$ cat src/rtl/acc_cpu_pkg.sv
// acc_cpu_pkg: opcode, FSM state and ALU-op encodings for the
// accumulator CPU. Optional SUB is enabled by ACC_CPU_SUB_EN.
package acc_cpu_pkg;

  localparam int OPC_W = 3;

  typedef enum logic [OPC_W-1:0] {
    OP_LDA = 3'b000,
    OP_ADD = 3'b001,
    OP_AND = 3'b010,
    OP_SUB = 3'b011,
    OP_STA = 3'b100,
    OP_JMP = 3'b101,
    OP_JZ  = 3'b110,
    OP_HLT = 3'b111
  } opcode_e;

  typedef enum logic [1:0] {
    ST_FETCH,
    ST_DECODE,
    ST_EXEC,
    ST_HALT
  } state_e;

  typedef enum logic [1:0] {
    ALU_PASS,
    ALU_ADD,
    ALU_AND,
    ALU_SUB
  } alu_op_e;

  function automatic logic writes_carry(
    input alu_op_e op
  );
    return (op == ALU_ADD) || (op == ALU_SUB);
  endfunction

endpackage

$ cat src/rtl/acc_cpu_alu.sv
// acc_cpu_alu: combinational ALU for the accumulator CPU.
// The subtractor exists only when ACC_CPU_SUB_EN is defined.
module acc_cpu_alu
  import acc_cpu_pkg::*;
#(
  parameter int DATA_W = 8
) (
  input  logic [DATA_W-1:0] i_acc,
  input  logic [DATA_W-1:0] i_operand,
  input  alu_op_e           i_op,
  output logic [DATA_W-1:0] o_result,
  output logic              o_carry
);

  logic [DATA_W:0] w_sum;

  assign w_sum = {1'b0, i_acc} + {1'b0, i_operand};

`ifdef ACC_CPU_SUB_EN
  // Top bit of the widened difference is the borrow.
  logic [DATA_W:0] w_diff;

  assign w_diff = {1'b0, i_acc} - {1'b0, i_operand};
`endif

  always_comb begin
    o_result = i_operand;
    o_carry  = 1'b0;
    unique case (i_op)
      ALU_PASS: o_result = i_operand;
      ALU_ADD:  {o_carry, o_result} = w_sum;
      ALU_AND:  o_result = i_acc & i_operand;
`ifdef ACC_CPU_SUB_EN
      ALU_SUB:  {o_carry, o_result} = w_diff;
`endif
      default:  o_result = i_operand;
    endcase
  end

endmodule

$ cat src/rtl/acc_cpu_core.sv
// acc_cpu_core: multi-cycle accumulator CPU with req/ack memory.
// Opcode 011 is SUB with ACC_CPU_SUB_EN defined, else a NOP.
module acc_cpu_core
  import acc_cpu_pkg::*;
#(
  parameter int DATA_W = 8,
  localparam int ADDR_W = DATA_W - 3,
  parameter logic [ADDR_W-1:0] RESET_PC = '0
) (
  input  logic              clock,
  input  logic              reset,
  output logic              mem_req,
  output logic              mem_we,
  output logic [ADDR_W-1:0] mem_addr,
  output logic [DATA_W-1:0] mem_wdata,
  input  logic [DATA_W-1:0] mem_rdata,
  input  logic              mem_ack,
  output logic [DATA_W-1:0] out_acc,
  output logic              carry,
  output logic              halted
);

  state_e              r_state;
  logic [ADDR_W-1:0]   r_pc;
  logic [DATA_W-1:0]   r_ir;
  logic [DATA_W-1:0]   r_acc;
  logic                r_carry;

  opcode_e             w_op;
  logic [ADDR_W-1:0]   w_addr;
  alu_op_e             w_alu_op;
  logic [DATA_W-1:0]   w_alu_res;
  logic                w_alu_carry;
  logic                w_req;

  assign w_op   = opcode_e'(r_ir[DATA_W-1 -: OPC_W]);
  assign w_addr = r_ir[ADDR_W-1:0];
  assign w_req  = (r_state == ST_FETCH) ||
                  (r_state == ST_EXEC);

  always_comb begin
    w_alu_op = ALU_PASS;
    unique case (w_op)
      OP_ADD:  w_alu_op = ALU_ADD;
      OP_AND:  w_alu_op = ALU_AND;
`ifdef ACC_CPU_SUB_EN
      OP_SUB:  w_alu_op = ALU_SUB;
`endif
      default: w_alu_op = ALU_PASS;
    endcase
  end

  acc_cpu_alu #(
    .DATA_W (DATA_W)
  ) u_alu (
    .i_acc     (r_acc),
    .i_operand (mem_rdata),
    .i_op      (w_alu_op),
    .o_result  (w_alu_res),
    .o_carry   (w_alu_carry)
  );

  always_ff @(posedge clock) begin
    if (reset) begin
      r_state <= ST_FETCH;
      r_pc    <= RESET_PC;
      r_ir    <= '0;
      r_acc   <= '0;
      r_carry <= 1'b0;
    end else begin
      unique case (r_state)
        ST_FETCH: begin
          if (mem_ack) begin
            r_ir    <= mem_rdata;
            r_pc    <= r_pc + ADDR_W'(1);
            r_state <= ST_DECODE;
          end
        end
        ST_DECODE: begin
          unique case (w_op)
            OP_JMP: begin
              r_pc    <= w_addr;
              r_state <= ST_FETCH;
            end
            OP_JZ: begin
              if (r_acc == '0) begin
                r_pc <= w_addr;
              end
              r_state <= ST_FETCH;
            end
            OP_HLT:  r_state <= ST_HALT;
`ifndef ACC_CPU_SUB_EN
            OP_SUB:  r_state <= ST_FETCH;
`endif
            default: r_state <= ST_EXEC;
          endcase
        end
        ST_EXEC: begin
          if (mem_ack) begin
            if (w_op != OP_STA) begin
              r_acc <= w_alu_res;
            end
            if (writes_carry(w_alu_op)) begin
              r_carry <= w_alu_carry;
            end
            r_state <= ST_FETCH;
          end
        end
        ST_HALT: r_state <= ST_HALT;
        default: r_state <= ST_FETCH;
      endcase
    end
  end

  // Outputs are forced low while reset is held.
  assign mem_req   = !reset && w_req;
  assign mem_we    = !reset && (r_state == ST_EXEC) &&
                     (w_op == OP_STA);
  assign mem_addr  = reset ? '0 :
                     (r_state == ST_EXEC) ? w_addr : r_pc;
  assign mem_wdata = reset ? '0 : r_acc;
  assign out_acc   = reset ? '0 : r_acc;
  assign carry     = !reset && r_carry;
  assign halted    = !reset && (r_state == ST_HALT);

endmodule

$ cat config.mk
export PLATFORM = asap7
export DESIGN_NAME = acc_cpu_core
export DESIGN_NICKNAME = d
export VERILOG_FILES = /design/src/rtl/acc_cpu_pkg.sv /design/src/rtl/acc_cpu_alu.sv /design/src/rtl/acc_cpu_core.sv
export SDC_FILE = /design/constraint.sdc
export NUM_CORES = 1
export LEC_CHECK = 0
export ABC_AREA = 1
export BUFFER_PORTS_ARGS = -buffer_cell BUFx2_ASAP7_75t_R
export CORE_ASPECT_RATIO = 1.4
export CORE_MARGIN = 0.75
export CORE_UTILIZATION = 58
export CORNER = TC
export DETAILED_ROUTE_END_ITERATION = 10
export HOLD_SLACK_MARGIN = 15.0
export PLACE_DENSITY = 0.79
export SYNTH_ARGS = -nofsm -noshare
export SYNTH_HDL_FRONTEND = slang
export SYNTH_HIERARCHICAL = 1
export SYNTH_MINIMUM_KEEP_SIZE = 0
export SYNTH_SLANG_ARGS = --single-unit
$ cat constraint.sdc
# times in ps, capacitances in fF
create_clock -name clock -period 370 [get_ports clock]
set_input_delay 74 -clock clock [delete_from_list [all_inputs] [get_ports clock]]
set_output_delay 74 -clock clock [all_outputs]
set_load 0.5 [all_outputs]
==> flow_metrics.env, run 1 <==
export IMPL_floorplan_initialDensity_pct=59.2
export IMPL_clock_skew_ps=4.59
export IMPL_tritoncts="built"
export IMPL_numCtsBuffers=3
export IMPL_vias=2295
export IMPL_drtIter0Drc=25
export IMPL_fmaxAchievable_ghz=2.90
export IMPL_start_kind="flop"
export IMPL_r2r_start="r_acc[0]$_SDFFE_PP0P_"
export IMPL_route_detailed_drc=0
export IMPL_clk_pin_slew_ps=39
export IMPL_rows=32
export IMPL_leakage_nw=30.5
export IMPL_crit_slowest_cell="DFFHQNx1"
export IMPL_final_nets=324
export IMPL_min_to="r_ir[0]$_SDFFE_PP0P_"
export IMPL_cts_resized_gates=0
export IMPL_power_switching_w=0.0000875
export IMPL_avgSynthCellArea_um2=0.112
export IMPL_p_per_area_nw_per_um2=6470
export IMPL_period_share_pct=93.2
export IMPL_clk_latency_ps=49
export IMPL_cp_top_family="flip-flops"
export IMPL_run_status="completed"
export IMPL_finalHoldViolations=0
export IMPL_maxCapViolations=0
export IMPL_vdd_ir_drop_max_mv=1.54
export IMPL_dr_pass1_iters=2
export IMPL_max_stage_delay_ps=83
export IMPL_synth_compound_area_share_pct=29.5
export IMPL_post_drt_via_cell_ratio=6.14
export IMPL_finalSetupViolCount=0
export IMPL_pwr_share_comb_pct=44.5
export IMPL_tns_ps=0
export IMPL_place_congestion=0.517
export IMPL_synth_fa_ha_area_share_pct=0.642
export IMPL_yosys_area_share_simple_pct=28.4
export IMPL_cp_max_fo=8
export IMPL_ios=36
export IMPL_endpoint_kind="output pin"
export IMPL_hold_buffers=0
export IMPL_cp_data_required_time_ps=296
export IMPL_ff2ff_setup_slack_ps=51
export IMPL_core_area_um2=53.7
export IMPL_worst_setup_path_startpoint="r_state[0]$_SDFFE_PP0P_"
export IMPL_clockRootBuffer="BUFx2"
export IMPL_grt_max_degree=17
export IMPL_timing_rr_end="r_acc[4]$_SDFFE_PP0P_"
export IMPL_htree_levels=1
export IMPL_mostFrequentLayoutCells="INVx1 (43), BUFx2 (38), NOR2x1 (36), NAND2x1 (36)"
export IMPL_syn_nets=296
export IMPL_diodes=0
export IMPL_wl_per_cell_um=1.50
export IMPL_path_cells="INVx2 > NOR2x1 > NOR2x1 > AO32x1 > BUFx2"
export IMPL_drive_gt1_share_pct=34.5
export IMPL_clockBufferDepth=2
export IMPL_cts_sinks=24
export IMPL_first_global_vias=2314
export IMPL_dieArea_um2=79.5
export IMPL_synth_xor_area_share_pct=8.26
export IMPL_ant_nets=0
export IMPL_grt_ovfl_total=0
export IMPL_hold_path_depth=2
export IMPL_grt_pass1_wl_um=941
export IMPL_worstMarginPinSlew_ps=105
export IMPL_slew_violations=0
export IMPL_rsz0062_at_grt="false"
export IMPL_worstPathArrival_ps=271
export IMPL_cpMostUsedCell="NOR2x1"
export IMPL_slew_headroom_pct=67.1
export IMPL_drt_total_wl_um=562
export IMPL_holdCritStartpoint="mem_rdata[0]"
export IMPL_area_delta_synth_final_pct=11.2
export IMPL_cp_num_buf_inv=2
export IMPL_yosysWarnings=33
export IMPL_fin_crit_ps=345
export IMPL_track_usage_pct=9.39
export IMPL_hold_class="in -> reg"
export IMPL_dp_hpwl_um=468
export IMPL_synth_comb_area_leader="compound AO/OA/AOI/OAI gates"
export IMPL_yosysSeqAreaShare_pct=22.0
export IMPL_synthCells=284
export IMPL_synth_seq_cells=24
export IMPL_switching_share_pct=38.3
export IMPL_utilization_pct=65.8
export IMPL_worst_r2r_path_depth=9
export IMPL_post_dp_cell_area_um2=35.1
export IMPL_fin_area_um2=35.3
export IMPL_fp_dieH_um=10.3
export IMPL_place_port_buffers=35
export IMPL_p_int_w=0.000141
export IMPL_ys_types=31
export IMPL_die_x_um=7.76
export IMPL_crit_type="reg -> out"
export IMPL_seqPwrFrac_pct=42.2
export IMPL_synth_area_um2=31.8
export IMPL_final_common_cell="INVx1"
export IMPL_post_cts_setup_buffers=0
export IMPL_pwr_share_clk_pct=13.2
-- cells by family after synthesis --
group / after synthesis
simple gates: 96
compound gates: 85
buf+inv: 62
flops: 24
xor+xnor: 16
fa+ha+maj: 1
-- Yosys cell counts --
master    count  share of area, %
XNOR2x2       4               2.0
XOR2x2        8               4.0
AND2x2        4               1.1
NAND2x2       3               1.4
NOR2x2        2              0.92
OA211x2      14               5.1
DFFHQNx1     24                22
NOR2x1       36               9.9
AND3x1        9               2.5
OR2x2         2              0.55
AND3x4        1              0.64
XOR2x1        3               1.7
AOI211x1      2               1.1
INVx2         2              0.37
XNOR2x1       1              0.55
OAI22x1       1              0.46
OA21x2       24               7.7
NAND3x1       1              0.50
INVx4         1              0.28
BUFx2        12               2.8
INVx8         1              0.46
NOR3x1        2               1.0
OAI21x1      14               5.1
FAx1          1              0.64
INVx1        44               6.1
AO32x1        5               1.8
AOI21x1      13               4.8
AO21x1       12               3.3
BUFx6f        1              0.46
BUFx12f       1              0.83
NAND2x1      36               9.9
-- registers in the layout, indices dropped and copies added (netlist names) --
signal,count
r_pc,5
r_acc,8
r_carry,1
r_ir,8
r_state,2
-- per-layer routing --
metal	part of all wire, %	global-route usage (%)	routed length, µm
M2	35	17.6	194
M3	57	23.1	321
M4	5.2	1.39	29
M5	2.8	2.74	16
M6	0	0	0
M7	0	0	0
-- metrics by stage --
| stage | worst slack, ps | hold slack [ps] | power (W) | instances |
|---|---|---|---|---|
| final | 25.0 | 45.0 | 0.000229 | 374 |
| after global routing | 11.8 | 42.8 | 0.000238 | 374 |
| after CTS | 11.7 | 45.2 | 0.000230 | 374 |
| after detailed placement | 47.3 | 80.5 | 0.000202 | 371 |
| after global placement | 48.5 | 80.6 | 0.000201 | 371 |
| after floorplan | 69.5 | 75.6 | 0.000189 | 284 |
-- how the worst max path moves through the flow --
stage	slack, ps	to	cells after the start
after detailed placement	47	halted	5
after CTS	12	mem_addr[1]	5
after global routing	12	mem_addr[0]	5
final	25	mem_addr[1]	5
after global placement	49	halted	5
after floorplan	70	r_acc[4]$_SDFFE_PP0P_	9
-- power groups by stage --
stage / registers, W / clock network [W] / logic, W
final: 0.0000965 / 0.0000303 / 0.000102
after global routing: 0.0000971 / 0.0000336 / 0.000107
after detailed placement: 0.000100 / 0 / 0.000102
after global placement: 0.0000998 / 0 / 0.000101
after floorplan: 0.0000980 / 0 / 0.0000906
after CTS: 0.0000964 / 0.0000313 / 0.000102
-- area by class of cell --
cell class | instances | area [µm²]
Clock buffer | 3 | 0.219
Fill cell | 326 | 18.3
Multi-Input combinational cell | 198 | 21.2
Tap cell | 64 | 1.87
Timing Repair Buffer | 37 | 2.73
Sequential cell | 24 | 7.00
Inverter | 48 | 2.29
-- worst reg2reg max path: stages, from the launching register on --
cell and delay (ps):
DFFHQNx1 74, INVx1 25, NAND2x1 26, INVx1 17
FAx1 37, NOR3x1 36, NOR2x1 20, XNOR2x1 23
OA21x2 23, OA211x2 25
(Power assumes the default switching activity.)
==> inputs of run 2 (changes only) <==
==> constraint.sdc (replaced) <==
# times in ps, capacitances in fF
create_clock -name clock -period 370 [get_ports clock]
set_input_delay 74 -clock clock [delete_from_list [all_inputs] [get_ports clock]]
set_output_delay 74 -clock clock [all_outputs]
set_load 10 [all_outputs]
==> flow_metrics.env, run 2 (synthesized netlist as in run 1, its figures left out) <==
export IMPL_run_status="completed"
export IMPL_mostFrequentLayoutCells="INVx1 (43), BUFx2 (38), NOR2x1 (36), NAND2x1 (36)"
export IMPL_clockRootBuffer="BUFx2"
export IMPL_fmaxAchievable_ghz=2.84
export IMPL_track_usage_pct=9.14
export IMPL_fin_area_um2=35.4
export IMPL_cpMostUsedCell="NOR2x1"
export IMPL_ant_nets=0
export IMPL_cp_data_required_time_ps=296
export IMPL_clk_latency_ps=49
export IMPL_first_global_vias=2222
export IMPL_post_cts_setup_buffers=0
export IMPL_clk_pin_slew_ps=40
export IMPL_htree_levels=1
export IMPL_wl_per_cell_um=1.44
export IMPL_hold_class="in -> reg"
export IMPL_drt_total_wl_um=541
export IMPL_tns_ps=0
export IMPL_place_congestion=0.516
export IMPL_n_fill_cell=321
export IMPL_dpl_cell_count=372
export IMPL_post_drt_via_cell_ratio=6.10
export IMPL_clockBufferDepth=2
export IMPL_tritoncts="built"
export IMPL_rows=32
export IMPL_dieArea_um2=79.5
export IMPL_cp_max_fo=8
export IMPL_route_detailed_drc=0
export IMPL_fin_ws_ps=17.8
export IMPL_vdd_ir_drop_max_mv=1.55
export IMPL_path_cells="INVx2 > NOR2x1 > NOR2x1 > AO32x1 > BUFx2"
export IMPL_finalSetupViolCount=0
export IMPL_cp_top_family="flip-flops"
export IMPL_regArea_um2=7.00
export IMPL_crit_type="reg -> out"
export IMPL_grt_pass1_wl_um=930
export IMPL_drtIter0Drc=34
export IMPL_crit_slowest_cell="DFFHQNx1"
export IMPL_worstPathArrival_ps=278
export IMPL_finalHoldViolations=0
export IMPL_endpoint_kind="output pin"
export IMPL_ios=36
export IMPL_grt_ovfl_total=0
export IMPL_core_area_um2=53.7
export IMPL_top_regs="r_acc: 8 flops, r_ir: 8 flops, r_pc: 5 flops"
export IMPL_drive_gt1_share_pct=34.7
export IMPL_worstMarginPinSlew_ps=96.2
export IMPL_stdcell_count=375
export IMPL_start_kind="flop"
export IMPL_diodes=0
export IMPL_cp_num_buf_inv=2
export IMPL_area_delta_synth_final_pct=11.4
export IMPL_clock_skew_ps=4.61
export IMPL_grt_max_degree=17
export IMPL_final_nets=325
export IMPL_max_stage_delay_ps=82
export IMPL_post_dp_cell_area_um2=35.2
export IMPL_dr_pass1_iters=3
export IMPL_slew_headroom_pct=69.9
export IMPL_die_x_um=7.76
export IMPL_vias=2286
export IMPL_rsz0062_at_grt="false"
export IMPL_multi_input_area_um2=21.2
export IMPL_fin_crit_ps=352
export IMPL_fp_dieH_um=10.3
export IMPL_final_common_cell="INVx1"
export IMPL_leakage_nw=30.7
export IMPL_p_per_area_nw_per_um2=6810
export IMPL_dp_hpwl_um=454
export IMPL_place_port_buffers=35
export IMPL_maxCapViolations=0
export IMPL_place_ws_ps=55.7
export IMPL_numCtsBuffers=3
export IMPL_slew_violations=0
export IMPL_cts_sinks=24
export IMPL_period_share_pct=95.2
export IMPL_floorplan_initialDensity_pct=59.2
-- run 2: final timing paths --
check / startpoint / endpoint / slack, ps / cells after the start
worst min register to register: r_pc[2]$_SDFFE_PP0P_ / r_pc[2]$_SDFFE_PP0P_ / 80 / 3
worst max-delay path: r_state[0]$_SDFFE_PP0P_ / mem_addr[0] / 18 / 5
worst max register to register: r_acc[0]$_SDFFE_PP0P_ / r_acc[4]$_SDFFE_PP0P_ / 52 / 9
worst min-delay path: mem_rdata[0] / r_ir[0]$_SDFFE_PP0P_ / 45 / 2
-- run 2: metal layers --
metal  routed length [µm]  vias to the layer above  track usage (%)
M1                      -                      960                -
M3                    305                       89             22.3
M5                     10                        0             2.13
M2                    193                     1218             17.7
M7                      0                        -                0
M4                     32                       19             1.50
M6                      0                        0                0
-- run 2: power breakdown --
part           switching [W]  internal, W   total, W
Sequential        0.00000806    0.0000873  0.0000954
Combinational      0.0000696    0.0000454   0.000115
Clock              0.0000223   0.00000853  0.0000308
-- run 2: metrics by stage --
step	utilization [%]	hold WS (ps)	total power [W]
after floorplan	-	75.6	0.000201
after global placement	65.5	80.6	0.000213
after detailed placement	65.5	80.8	0.000214
after CTS	66.0	45.2	0.000242
after global routing	66.0	43.9	0.000250
final	66.0	45.4	0.000241
-- run 2: repair_timing --
item	4_1_cts	5_1_grt
endpoints found under the setup margin	2	0
hold buffers	0	0
resized for setup	1	0
hold endpoints to repair	0	0
-- run 2: final cells by class --
type	instances	share of cell area, %
clock buffers	3	0.618
multi-input cells	198	59.9
inverters	48	6.47
well taps	64	5.27
flip-flops and latches	24	19.8
repair buffers	38	7.95
